`src/rtl/branch_resolver.sv`:
```
// Resolves EX-stage branches/jumps from ALU flags and redirects fetch one cycle after acceptance.
// Wrong-path squash: flush stays high FLUSH_CYCLES non-stalled cycles; stall freezes all state.
module branch_resolver #(
  parameter int FLUSH_CYCLES = 2,
  parameter int CNT_W        = 16
) (
  input  logic             clk,
  input  logic             reset,
  input  logic             br_valid,
  input  logic             is_jump,
  input  logic [2:0]       br_funct3,
  input  logic             Z,
  input  logic             N,
  input  logic             C,
  input  logic             V,
  input  logic [31:0]      target,
  input  logic             stall,
  output logic             redirect,
  output logic [31:0]      redirect_pc,
  output logic             flush,
  output logic             busy,
  output logic [CNT_W-1:0] taken_cnt,
  output logic [CNT_W-1:0] notaken_cnt,
  output logic             illegal
);

  typedef enum logic {S_IDLE, S_FLUSH} state_t;

  localparam logic [3:0] FLUSH_LOAD = 4'(FLUSH_CYCLES - 1);

  state_t     r_state;
  state_t     w_state_nxt;
  logic [3:0] r_fcnt;
  logic [3:0] w_fcnt_nxt;

  logic w_cond;
  logic w_f3_illegal;
  logic w_accept;
  logic w_taken;
  logic w_notaken;
  logic w_ill_seen;

  // C is the unsigned borrow of A-B, so LTU is simply C.
  always_comb begin
    w_cond       = 1'b0;
    w_f3_illegal = 1'b0;
    case (br_funct3)
      3'b000:  w_cond = Z;
      3'b001:  w_cond = ~Z;
      3'b100:  w_cond = N ^ V;
      3'b101:  w_cond = ~(N ^ V);
      3'b110:  w_cond = C;
      3'b111:  w_cond = ~C;
      default: w_f3_illegal = 1'b1;
    endcase
  end

  assign w_accept   = (r_state == S_IDLE) & br_valid & ~stall;
  assign w_taken    = w_accept & (is_jump | (w_cond & ~w_f3_illegal));
  assign w_notaken  = w_accept & ~is_jump & ~w_f3_illegal & ~w_cond;
  assign w_ill_seen = w_accept & ~is_jump & w_f3_illegal;

  always_comb begin
    w_state_nxt = r_state;
    w_fcnt_nxt  = r_fcnt;
    case (r_state)
      S_IDLE: begin
        if (w_taken) begin
          w_state_nxt = S_FLUSH;
          w_fcnt_nxt  = FLUSH_LOAD;
        end
      end
      S_FLUSH: begin
        if (!stall) begin
          if (r_fcnt != 4'd0) begin
            w_fcnt_nxt = r_fcnt - 4'd1;
          end else begin
            w_state_nxt = S_IDLE;
          end
        end
      end
      default: begin
        w_state_nxt = S_IDLE;
        w_fcnt_nxt  = 4'd0;
      end
    endcase
  end

  always_ff @(posedge clk or posedge reset) begin
    if (reset) begin
      r_state <= S_IDLE;
      r_fcnt  <= 4'd0;
    end else begin
      r_state <= w_state_nxt;
      r_fcnt  <= w_fcnt_nxt;
    end
  end

  always_ff @(posedge clk or posedge reset) begin
    if (reset) begin
      redirect    <= 1'b0;
      redirect_pc <= 32'd0;
      taken_cnt   <= '0;
      notaken_cnt <= '0;
      illegal     <= 1'b0;
    end else begin
      redirect <= w_taken;
      if (w_taken) begin
        redirect_pc <= target;
      end
      // Counters stick at all-ones rather than wrapping.
      if (w_taken && (taken_cnt != {CNT_W{1'b1}})) begin
        taken_cnt <= taken_cnt + 1'b1;
      end
      if (w_notaken && (notaken_cnt != {CNT_W{1'b1}})) begin
        notaken_cnt <= notaken_cnt + 1'b1;
      end
      if (w_ill_seen) begin
        illegal <= 1'b1;
      end
    end
  end

  assign flush = (r_state == S_FLUSH);
  assign busy  = (r_state == S_FLUSH);

endmodule

```
`config.mk`:
```
export PLATFORM = asap7
export DESIGN_NAME = branch_resolver
export DESIGN_NICKNAME = d
export VERILOG_FILES = /design/src/rtl/branch_resolver.sv
export SDC_FILE = /design/constraint.sdc
export NUM_CORES = 1
export LEC_CHECK = 0
export BUFFER_PORTS_ARGS = -buffer_cell BUFx2_ASAP7_75t_R
export CAP_MARGIN = 10
export CORE_MARGIN = 1.5
export CORE_UTILIZATION = 40
export CORNER = WC
export DETAILED_ROUTE_END_ITERATION = 10
export PLACE_DENSITY = 0.69
export SYNTH_ARGS = -nofsm -noshare
export SYNTH_HDL_FRONTEND = slang
export SYNTH_SLANG_ARGS = --single-unit
```
`constraint.sdc`:
```
# times in ps, capacitances in fF
create_clock -name clk -period 1000 [get_ports clk]
set_input_delay 50 -clock clk [delete_from_list [all_inputs] [get_ports clk]]
set_output_delay 50 -clock clk [all_outputs]
set_load 2 [all_outputs]
```
# Word-level counts from Yosys, hierarchy flattened
# Index checks and enable logic that the tools add are counted.
[op_classes] bitwise_logic=17 n_eq_ne=10 mux=10 addsub=3 reduce_logical=6
[op_table] operator="$add 16x1->16 const B" n=2
[op_table] operator="$ne 16x16->1 const B" n=2
[op_table] operator="$eq 3x3->1 const B" n=4
[op_table] operator="$mux 4" n=3
[op_table] operator="$and 1x1->1" n=8
[op_table] operator="$pmux 4 s2" n=1
[op_table] operator="$not 1->1" n=7
[op_table] operator="$pmux 1 s6" n=1
[op_table] operator="$reduce_or 6->1" n=1
[op_table] operator="$mux 1" n=4
[op_table] operator="$ne 2x2->1 const B" n=2
[op_table] operator="$reduce_bool 4->1" n=1
[op_table] operator="$sub 4x1->4 const B" n=1
[op_table] operator="$eq 3x1->1 const B" n=1
[op_table] operator="$logic_not 3->1" n=1
[op_table] operator="$reduce_and 3->1" n=1
[op_table] operator="$logic_and 1x1->1" n=2
[op_table] operator="$ne 2x1->1 const B" n=1
[op_table] operator="$pmux 1 s2" n=1
[op_table] operator="$or 1x1->1" n=1
[op_table] operator="$xor 1x1->1" n=1
[word_totals] input_bits=44 regBits=71

# Longest topological paths before layout
# Gate-level depths: netlist (run 1).
[logic_depth] depth_word=8 mapped_depth=7 depth_no_buf=6

# Least setup slack after synthesis (run 1)
# OpenSTA, ideal clock, no wires.
[synth_path] kind="register to register" start="register taken_cnt[1]" end="register taken_cnt[8]" path_stages_with_launch=8 setup_slack_ps=515.9 t_arrival_ps=444.1 t_required_ps=960.0 period_less_slack_ps=484.1 path_buffers=2 setup_time_ps=40.0 path_cell_list="DFFASRHQNx1 > OR5x2 > OR5x1 > BUFx6f > OR2x6 > BUFx12f > AND5x1 > XNOR2x1"
[synth_between] elab_chain_cells=2 elab_cells_between_ends=3 cone_classes="1 x add/sub; 1 x eq/ne; 1 x reduce/logical"
[synth_lines] item="start: declaration" line="22" rtl="output logic [CNT_W-1:0] taken_cnt,"
[synth_lines] item="start signal: assignment" line="113" rtl="taken_cnt <= taken_cnt + 1'b1;"
[synth_lines] item="parallel branches: the longest is 2 deep, another holds $add 16x1->16"
# Several ways; the timed one is not identified.
# A chain may end at the register's enable or synchronous reset.

# Worst setup path after layout (run 1)
[layout_path] start="register notaken_cnt[0]" end="register notaken_cnt[10]"
[layout_between] elab_chain_cells=2 elab_cells_between_ends=3 cone_classes="1 x add/sub; 1 x eq/ne; 1 x reduce/logical"
[layout_lines] item="start: declaration" line="23" rtl="output logic [CNT_W-1:0] notaken_cnt,"
[layout_lines] item="start signal: assignment" line="116" rtl="notaken_cnt <= notaken_cnt + 1'b1;"
[layout_lines] item="parallel branches: the longest is 2 deep, another holds $add 16x1->16"
# Several ways; the timed one is not identified.

==> summary.json, run 1 <==
{
  "run_status": {
    "outcome": "completed"
  },
  "cts": {
    "tritoncts_sinks": 71,
    "cts_buffer_depth": 2,
    "clk_transition_reported_paths_ps": 33,
    "clk_latency_ps": 92,
    "cts_resized": 0,
    "cts-buffers-inserted": 9,
    "ctsHtreeMaxLevel": 3,
    "postCtsSetupRepairBufs": 0,
    "number_of_hold_buffers_added_after_cts": 3,
    "cts_root_buf": "BUFx4_ASAP7_75t_R",
    "tritoncts_clock_tree": "built"
  },
  "sta": {
    "maxClockFrequency_mhz": 1860,
    "rsz0062_at_grt": "false",
    "worst_slew_margin_relative_to_its_limit_pct": 31.4,
    "finalWorstPathRequiredPeriod_ps": 539,
    "fin_skew_ps": 5.84,
    "report.final.setup_viol": 0,
    "tightestPinTransition_ps": 220,
    "hold_viol": 0,
    "final_min_period_over_clock_period_pct": 53.9,
    "setup_total_negative_slack_ps": 0,
    "final-max-slew-violation-count": 0
  },
  "finish": {
    "num_antenna_cells": 0,
    "nets": 589,
    "area_growth_pct": 26.7,
    "regArea_um2": 26.9,
    "fin_area_um2": 68.1,
    "n_fill_cell": 708,
    "utilization_pct": 52.0,
    "multi_input_area_um2": 21.5,
    "fraction_of_layout_instances_using_a_drive_strength_above_1_pct": 38.0
  },
  "synth": {
    "synthesis.area_per_instance_um2": 0.147,
    "yosys.cell_types.count": 37,
    "synth-warning-count": 1,
    "synth-seq-area-share_pct": 50.1,
    "number_of_storage_elements_in_the_synthesis_netlist": 71,
    "post_synth_design_cell_area_um2": 53.8,
    "syn_inst": 365
  },
  "placement": {
    "numPortBuffers": 111,
    "dp_hpwl_um": 868,
    "finalWeightedCongestion": 0.531,
    "postPlaceCellArea_um2": 65.9
  },
  "global_route": {
    "first_global_vias": 3705,
    "maximum_number_of_pins_on_one_net_before_global_route_repair": 40,
    "first_pass_grt_wire_length_um": 1850,
    "overflow": 0,
    "grt_use_total_pct": 6.81
  },
  "power_and_ir_drop": {
    "clock_power_share_pct": 18.2,
    "p_sw_mw": 0.0943,
    "switching_share_pct": 34.2,
    "ir_drop_mv": 1.54,
    "power_density_mw_per_mm2": 4050,
    "total_leakage_power_nw": 649,
    "pwr-share-comb_pct": 40.3,
    "cell_internal_pwr_mw": 0.181,
    "power.sequential.fraction_pct": 41.5
  },
  "floorplanning": {
    "dieWidth_um": 14.6,
    "initial_core_util_pct": 41.0,
    "rows": 42,
    "core-area_um2": 131,
    "vertical_die_dimension_um": 14.6,
    "design.portCount": 112,
    "fp.dieArea_um2": 213
  },
  "min_path": {
    "timing.hold.worst.class": "input pin to register"
  },
  "worst_setup_path": {
    "timing.critical_path.arrival_ps": 601,
    "timing.critical_path.to_type": "register",
    "crit_buf_inv": 0,
    "crit_slowest_cell": "DFFASRHQNx1_ASAP7_75t_R",
    "crit_type": "register to register",
    "critical-path-max-stage-delay_ps": 132,
    "worst_ep_required_time_ps": 1062,
    "critical_path.most_common_cell": "OR5x1_ASAP7_75t_R",
    "critPathTopFamily": "simple AND/OR/NAND/NOR gates",
    "worstPathMaxFanout": 14,
    "critical_path_source_type": "register",
    "timing.critical_path.cells": "OR5x1, OR4x1, NOR2x1, OR5x1, XNOR2x2"
  },
  "drt": {
    "detail_route.wl_per_cell_um": 1.85,
    "wirelength_um": 1170,
    "drt_iter0_drc": 95,
    "final_antenna_net_count": 0,
    "post-route-drc-count": 0,
    "detailed_routing_iteration_count_for_the_pre_antenna_repair_pass": 2,
    "via_count": 4049,
    "average_vias_per_placed_instance": 6.39
  },
  "job": {
    "max-cap-violations": 0
  }
}
logic make-up (layout without fill, tap and decap cells):
kind of cell,count (synthesis),in the layout,share of synthesized area (%)
simple gates,115,115,21.0
compound gates,50,50,9.93
flops,71,71,50.1
other cells,1,71,0.0814
buf+inv,98,213,9.76
xor+xnor,30,30,9.19
power by group through the flow:
stage | combinational [mW] | sequential, mW | clock, mW
floorplan | 0.0774 | 0.114 | 0
global placement | 0.111 | 0.116 | 0
detailed placement | 0.112 | 0.116 | 0
CTS | 0.112 | 0.114 | 0.0511
global route | 0.118 | 0.116 | 0.0533
finish | 0.111 | 0.114 | 0.0502
cells in the final DEF, fill, tap and decap left out, types with 8 or more instances in the layout:
| cell | synthesis | routed |
|---|---|---|
| BUFx2_ASAP7_75t_R | 11 | 118 |
| DFFASRHQNx1_ASAP7_75t_R | 71 | 71 |
| XNOR2x2_ASAP7_75t_R | 18 | 18 |
| NOR2x1_ASAP7_75t_R | 8 | 8 |
| XNOR2x1_ASAP7_75t_R | 9 | 9 |
| OR4x1_ASAP7_75t_R | 15 | 15 |
| OA21x2_ASAP7_75t_R | 35 | 35 |
| BUFx4_ASAP7_75t_R | 0 | 9 |
| INVx1_ASAP7_75t_R | 78 | 77 |
| TIEHIx1_ASAP7_75t_R | 1 | 71 |
| OR3x1_ASAP7_75t_R | 44 | 44 |
tightest hold or removal path, delay by kind of cell:
| family | cells | cell delay, ps |
|---|---|---|
| simple gates | 1 | 20 |
| compound gates | 1 | 13 |
| buf+inv | 2 | 43 |
final timing paths:
check,slack (ps),cells past startpoint,endpoint,from
hold reg to reg,83,1,illegal,illegal
max in group asynchronous,761,4,redirect_pc[5],reset
min in group asynchronous,20,3,notaken_cnt[10],reset
setup reg to reg,461,5,notaken_cnt[10],notaken_cnt[0]
setup / recovery,461,5,notaken_cnt[10],notaken_cnt[0]
hold / removal,11,4,illegal,br_funct3[2]
layer usage:
| layer | vias to the layer above | wire (um) | track usage, % |
|---|---|---|---|
| M5 | 0 | 66 | 3.19 |
| M4 | 65 | 119 | 2.31 |
| M1 | 1480 | - | - |
| M7 | - | 0 | 0 |
| M3 | 268 | 528 | 12.2 |
| M6 | 0 | 0 | 0 |
| M2 | 2236 | 459 | 16.0 |
per-stage QoR:
stage | std cells | setup slack, ps | hold WS, ps | power [mW]
finish | 634 | 461 | 10.6 | 0.276
global route | 634 | 443 | 6.98 | 0.288
CTS | 634 | 465 | 6.70 | 0.278
detailed placement | 615 | 467 | 83.4 | 0.228
global placement | 615 | 471 | 82.3 | 0.226
floorplan | 435 | 516 | 68.9 | 0.191
flip-flops by register name, indices dropped and copies added, names as in the netlist:
name         count
illegal          1
busy             1
r_fcnt           4
notaken_cnt     16
redirect_pc     32
redirect         1
taken_cnt       16
Yosys cell counts (all sizes together):
| master | n | area share (%) |
|---|---|---|
| AND2 | 6 | 0.98 |
| AND3 | 6 | 0.98 |
| AND4 | 7 | 1.4 |
| AND5 | 7 | 1.5 |
| AO21 | 3 | 0.49 |
| AO22 | 1 | 0.24 |
| AO32 | 1 | 0.22 |
| AOI21 | 2 | 0.43 |
| AOI211 | 1 | 0.33 |
| BUF | 18 | 3.2 |
| DFFASRHQN | 71 | 50 |
| INV | 80 | 6.6 |
| NAND2 | 5 | 0.81 |
| NAND3 | 1 | 0.30 |
| NOR2 | 8 | 1.3 |
| NOR3 | 2 | 0.60 |
| OA21 | 35 | 6.6 |
| OA211 | 1 | 0.22 |
| OA22 | 1 | 0.27 |
| OAI21 | 5 | 1.1 |
| OR2 | 3 | 0.65 |
| OR3 | 44 | 7.2 |
| OR4 | 17 | 3.3 |
| OR5 | 9 | 2.0 |
| TIEHI | 1 | 0.081 |
| XNOR2 | 27 | 8.3 |
| XOR2 | 3 | 0.90 |
area by class of cell:
cell class / instances / area share [%]
tie: 71 / 4.56
clock inverter: 1 / 0.107
timing repair buffer: 117 / 12.5
sequential: 71 / 39.5
multi-input combinational: 195 / 31.6
tap: 84 / 3.60
clock buffer: 15 / 2.83
inverter: 80 / 5.24
Note: power is estimated with default switching activity, not from simulation.
==> run 2, diff against run 1 <==
==> constraint.sdc (replaced) <==
# times in ps, capacitances in fF
create_clock -name clk -period 540 [get_ports clk]
set_input_delay 27 -clock clk [delete_from_list [all_inputs] [get_ports clk]]
set_output_delay 27 -clock clk [all_outputs]
set_load 2 [all_outputs]
==> summary.json, run 2 (same netlist as run 1, synthesis figures left out) <==
{
  "job": {
    "max-cap-violations": 0
  },
  "floorplanning": {
    "fp.dieArea_um2": 213,
    "initial_core_util_pct": 41.0,
    "dieWidth_um": 14.6,
    "vertical_die_dimension_um": 14.6,
    "core-area_um2": 131,
    "rows": 42,
    "design.portCount": 112
  },
  "drt": {
    "via_count": 4121,
    "wirelength_um": 1160,
    "detailed_routing_iteration_count_for_the_pre_antenna_repair_pass": 2,
    "average_vias_per_placed_instance": 6.07,
    "drt_iter0_drc": 158,
    "length_of_routed_m4_wiring_um": 112,
    "post-route-drc-count": 0,
    "final_antenna_net_count": 0,
    "routed_length_on_m2_um": 459,
    "detail_route.wl_per_cell_um": 1.70,
    "total_m3_wirelength_after_detailed_routing_um": 527
  },
  "placement": {
    "finalWeightedCongestion": 0.545,
    "place.detailed.instances": 625,
    "numPortBuffers": 111,
    "dp_worst_setup_slack_ps": 41.9,
    "dp_hpwl_um": 873
  },
  "sta": {
    "setup_total_negative_slack_ps": 0,
    "finalWorstPathRequiredPeriod_ps": 509,
    "finalWorstSetupSlack_ps": 31.1,
    "maxClockFrequency_mhz": 1970,
    "final-max-slew-violation-count": 0,
    "report.final.setup_viol": 0,
    "worst_slew_margin_relative_to_its_limit_pct": 39.1,
    "tightestPinTransition_ps": 195,
    "final_min_period_over_clock_period_pct": 94.2,
    "hold_viol": 0,
    "rsz0062_at_grt": "false",
    "fin_skew_ps": 5.95
  },
  "cts": {
    "cts_root_buf": "BUFx4_ASAP7_75t_R",
    "clk_transition_reported_paths_ps": 36,
    "cts_buffer_depth": 2,
    "number_of_hold_buffers_added_after_cts": 38,
    "tritoncts_sinks": 71,
    "tritoncts_clock_tree": "built",
    "ctsHtreeMaxLevel": 3,
    "postCtsSetupRepairBufs": 0,
    "cts-buffers-inserted": 9,
    "cts_resized": 0,
    "clk_latency_ps": 92
  },
  "power_and_ir_drop": {
    "cell_internal_pwr_mw": 0.325,
    "p_sw_mw": 0.182,
    "switching_share_pct": 35.9,
    "ir_drop_mv": 2.92,
    "total_leakage_power_nw": 692,
    "power_density_mw_per_mm2": 7130,
    "clock_power_share_pct": 15.7,
    "pwr-share-comb_pct": 44.3,
    "power.sequential.fraction_pct": 40.1
  },
  "global_route": {
    "first_pass_grt_wire_length_um": 1840,
    "maximum_number_of_pins_on_one_net_before_global_route_repair": 41,
    "overflow": 0,
    "busiest_layer": "M2",
    "use_m4_pct": 2.35,
    "grt_use_m2_pct": 15.6,
    "first_global_vias": 3743,
    "globalRoutem3Util_pct": 12.4,
    "grt_use_total_pct": 6.70
  },
  "worst_setup_path": {
    "worstPathMaxFanout": 14,
    "slack_of_the_worst_reg_to_reg_path_ps": 31,
    "worst_ep_required_time_ps": 602,
    "timing.critical_path.arrival_ps": 571,
    "setup.worst_path.start": "notaken_cnt[2]",
    "timing.critical_path.to_type": "register",
    "critical_path_source_type": "register",
    "critical_path.reg2reg.startpoint": "notaken_cnt[2]",
    "crit_type": "register to register"
  },
  "min_path": {
    "timing.hold.worst.class": "input pin to register",
    "hold_path_startpoint": "br_valid"
  },
  "finish": {
    "layout_top_registers": "redirect_pc x32, notaken_cnt x16, taken_cnt x16",
    "most_frequent_cells_in_the_layout": "BUFx2_ASAP7_75t_R (158), INVx1_ASAP7_75t_R (77), DFFASRHQNx1_ASAP7_75t_R (71), TIEHIx1_ASAP7_75t_R (71), OR3x1_ASAP7_75t_R (44)",
    "utilization_pct": 54.4,
    "num_antenna_cells": 0,
    "flip_flop_count_of_the_largest_register_all_copies_and_words_added": 32,
    "nets": 634,
    "final-instance-count-excl-fill": 679,
    "fraction_of_layout_instances_using_a_drive_strength_above_1_pct": 42.7,
    "regMostFlops": "redirect_pc",
    "area_growth_pct": 32.5,
    "mostFrequentLayoutCell": "BUFx2_ASAP7_75t_R"
  },
  "run_status": {
    "outcome": "completed"
  }
}
-- run 2: cell types whose count changed in the layout (fill, tap and decap cells not counted) --
cell / change
BUFx2_ASAP7_75t_R: +40
BUFx8_ASAP7_75t_R: -3
BUFx5_ASAP7_75t_R: +2
INVx3_ASAP7_75t_R: +2
BUFx10_ASAP7_75t_R: -1
BUFx3_ASAP7_75t_R: +1
BUFx6f_ASAP7_75t_R: +1
INVx4_ASAP7_75t_R: +1
INVx5_ASAP7_75t_R: +1
INVx6_ASAP7_75t_R: +1
-- run 2: stage by stage --
stage | power (mW) | instance area, um2 | hold WS, ps
3_5_place_dp | 0.430 | 66.8 | 69.8
5_1_grt | 0.530 | 71.2 | 4.44
4_1_cts | 0.513 | 71.2 | 5.43
2_1_floorplan | 0.354 | 56.8 | 45.9
6_report | 0.508 | 71.2 | 9.17
3_3_place_gp | 0.428 | 66.8 | 69.8
-- run 2: layer usage --
layer | part of all wire [%] | vias to the layer above
M1 | - | 1569
M3 | 46 | 262
M6 | 0 | 0
M2 | 40 | 2225
M5 | 4.9 | 0
M7 | 0 | -
M4 | 9.7 | 65
-- run 2: final timing paths --
kind                       depth (start not counted)              end
min in group asynchronous                          4   redirect_pc[1]
max in group asynchronous                          5   notaken_cnt[9]
setup reg to reg                                   5  notaken_cnt[10]
setup / recovery                                   5  notaken_cnt[10]
hold reg to reg                                    1        r_fcnt[2]
hold / removal                                     4        r_fcnt[2]
-- run 2: area by class of cell --
| type | instances | area [um2] |
|---|---|---|
| inverter | 80 | 3.57 |
| fill | 677 | 59.8 |
| sequential | 71 | 26.9 |
| multi-input combinational | 195 | 21.5 |
| clock buffer | 10 | 1.12 |
| tap | 84 | 2.45 |
| timing repair buffer | 162 | 12.0 |
| clock inverter | 6 | 0.525 |
| tie | 71 | 3.11 |
-- run 2: power by group through the flow --
stage,Sequential [mW],Clock [mW],Combinational (mW)
after floorplan,0.211,0,0.143
after CTS,0.204,0.0818,0.227
after detailed placement,0.207,0,0.222
after global placement,0.207,0,0.221
after global routing,0.206,0.0856,0.239
final,0.203,0.0796,0.225
-- run 2: worst max-delay path, cell delays in order, from the launching register on --
cell and delay [ps]:
DFFASRHQNx1_ASAP7_75t_R 110, OR5x1_ASAP7_75t_R 95, OR4x1_ASAP7_75t_R 89, NOR2x1_ASAP7_75t_R 83, OR5x1_ASAP7_75t_R 65, XNOR2x2_ASAP7_75t_R 35
==> run 3, diff against run 2 <==
--- a/config.mk
+++ b/config.mk
@@ -5,7 +5,7 @@
 export SDC_FILE = /design/constraint.sdc
 export NUM_CORES = 1
 export LEC_CHECK = 0
-export BUFFER_PORTS_ARGS = -buffer_cell BUFx2_ASAP7_75t_R
+export BUFFER_PORTS_ARGS = -buffer_cell BUFx3_ASAP7_75t_R
 export CAP_MARGIN = 10
 export CORE_MARGIN = 1.5
 export CORE_UTILIZATION = 40
==> summary.json, run 3 (same netlist as run 1, synthesis figures left out) <==
{
  "floorplanning": {
    "design.portCount": 112,
    "dieWidth_um": 14.6,
    "initial_core_util_pct": 41.0,
    "core-area_um2": 131,
    "rows": 42,
    "vertical_die_dimension_um": 14.6,
    "fp.dieArea_um2": 213
  },
  "power_and_ir_drop": {
    "total_leakage_power_nw": 749,
    "power_density_mw_per_mm2": 7270,
    "design_power_total_mw": 0.528,
    "ir_drop_mv": 2.83
  },
  "drt": {
    "average_vias_per_placed_instance": 6.07,
    "detailed_routing_iteration_count_for_the_pre_antenna_repair_pass": 4,
    "final_antenna_net_count": 0,
    "wirelength_um": 1170,
    "post-route-drc-count": 0,
    "via_count": 4106,
    "detail_route.wl_per_cell_um": 1.74,
    "drt_iter0_drc": 143
  },
  "sta": {
    "whs_ps": 5.91,
    "hold_viol": 0,
    "final-max-slew-violation-count": 0,
    "rsz0062_at_grt": "false",
    "tightestPinTransition_ps": 244,
    "maxClockFrequency_mhz": 1960,
    "final_min_period_over_clock_period_pct": 94.6,
    "setup_total_negative_slack_ps": 0,
    "report.final.setup_viol": 0,
    "fin_skew_ps": 5.90,
    "worst_slew_margin_relative_to_its_limit_pct": 23.8,
    "finalWorstPathRequiredPeriod_ps": 511
  },
  "min_path": {
    "timing.hold.worst.class": "input pin to asynchronous set/reset pin"
  },
  "cts": {
    "clk_transition_reported_paths_ps": 35,
    "cts_buffer_depth": 2,
    "cts_root_buf": "BUFx4_ASAP7_75t_R",
    "postCtsSetupRepairBufs": 0,
    "tritoncts_clock_tree": "built",
    "cts-buffers-inserted": 9,
    "ctsHtreeMaxLevel": 3,
    "tritoncts_sinks": 71,
    "clk_latency_ps": 91
  },
  "finish": {
    "utilization_pct": 55.4,
    "layout_top_registers": "redirect_pc x32, notaken_cnt x16, taken_cnt x16",
    "mostFrequentLayoutCell": "BUFx3_ASAP7_75t_R",
    "regArea_um2": 26.9,
    "n_fill_cell": 674,
    "regMostFlops": "redirect_pc",
    "area_growth_pct": 35.0,
    "flip_flop_count_of_the_largest_register_all_copies_and_words_added": 32,
    "num_antenna_cells": 0,
    "multi_input_area_um2": 21.5,
    "nets": 631,
    "most_frequent_cells_in_the_layout": "BUFx3_ASAP7_75t_R (113), INVx1_ASAP7_75t_R (77), DFFASRHQNx1_ASAP7_75t_R (71), TIEHIx1_ASAP7_75t_R (71), BUFx2_ASAP7_75t_R (46)",
    "fin_area_um2": 72.6,
    "fraction_of_layout_instances_using_a_drive_strength_above_1_pct": 42.4
  },
  "worst_setup_path": {
    "worst_ep_required_time_ps": 603,
    "reg2reg_depth": 5,
    "critical_path_source_type": "register",
    "critical_path.reg2reg.startpoint": "notaken_cnt[1]",
    "slack_of_the_worst_reg_to_reg_path_ps": 29,
    "timing.critical_path.to_type": "register",
    "reg2reg_to": "notaken_cnt[10]",
    "critical_path.most_common_cell": "OR5x1_ASAP7_75t_R",
    "crit_slowest_cell": "DFFASRHQNx1_ASAP7_75t_R",
    "worstPathMaxFanout": 14,
    "timing.critical_path.cells": "OR5x1, OR4x1, NOR2x1, OR5x1, XNOR2x2",
    "critical-path-max-stage-delay_ps": 115,
    "crit_type": "register to register",
    "timing.critical_path.arrival_ps": 574
  },
  "placement": {
    "finalWeightedCongestion": 0.542,
    "numPortBuffers": 111,
    "dp_hpwl_um": 876,
    "postPlaceCellArea_um2": 68.2
  },
  "job": {
    "max-cap-violations": 0
  },
  "global_route": {
    "maximum_number_of_pins_on_one_net_before_global_route_repair": 53,
    "first_pass_grt_wire_length_um": 1870,
    "first_global_vias": 3785,
    "grt_use_total_pct": 6.78,
    "overflow": 0
  },
  "run_status": {
    "outcome": "completed"
  }
}
==> run 3: changes by cell type in the layout (fill, tap and decap cells not counted) <==
cell and delta:
BUFx2_ASAP7_75t_R -112, BUFx3_ASAP7_75t_R +112, BUFx5_ASAP7_75t_R -1, BUFx6f_ASAP7_75t_R -1
BUFx8_ASAP7_75t_R +1, INVx3_ASAP7_75t_R -2, INVx4_ASAP7_75t_R +2, INVx5_ASAP7_75t_R -1
INVx6_ASAP7_75t_R -1
==> run 3: worst max path at each step <==
stage | from | endpoint | slack (ps) | depth (start not counted)
6_report | notaken_cnt[1] | notaken_cnt[10] | 29 | 5
5_1_grt | notaken_cnt[1] | notaken_cnt[10] | 18 | 5
4_1_cts | notaken_cnt[1] | notaken_cnt[10] | 36 | 5
3_5_place_dp | notaken_cnt[1] | notaken_cnt[3] | 41 | 5
3_3_place_gp | taken_cnt[2] | taken_cnt[11] | 51 | 5
2_1_floorplan | taken_cnt[1] | taken_cnt[8] | 56 | 7
==> run 3: metrics by stage <==
stage | setup slack [ps] | std cells
final | 29.3 | 676
after global routing | 18.3 | 676
after CTS | 36.0 | 676
after detailed placement | 41.1 | 623
after global placement | 51.2 | 623
after floorplan | 55.9 | 435
==> run 3: power by group <==
group          internal, mW  total, mW  switching, mW
Clock                0.0385     0.0814         0.0429
Sequential            0.181      0.204         0.0235
Combinational         0.126      0.242          0.115
Total                 0.345      0.528          0.182
==> run 3: worst max-delay path, delay by kind of cell (launching register included) <==
| family | cells | cell delay [ps] |
|---|---|---|
| and+or+nand+nor | 4 | 329 |
| DFF | 1 | 115 |
| xor gates and xnor gates | 1 | 36 |
==> run 3: final cells by class <==
type / instances / share of cell area [%]
sequential: 71 / 37.1
multi-input combinational: 195 / 29.7
timing repair buffer: 159 / 18.3
inverter: 80 / 4.92
tie: 71 / 4.28
tap: 84 / 3.37
clock buffer: 12 / 1.89
clock inverter: 4 / 0.462
==> run 3: layer usage <==
layer	global-route usage (%)	routed length, um	vias to the layer above
M7	0	0	-
M6	0	0	0
M5	2.84	62	0
M4	2.36	107	66
M3	12.9	540	253
M2	15.3	465	2224
M1	-	-	1563
==> run 3: what timing repair did <==
item / 4_1_cts / 5_1_grt
hold buffers: 37 / 0
gates resized for setup: 0 / 0
endpoints found under the hold margin: 85 / 0
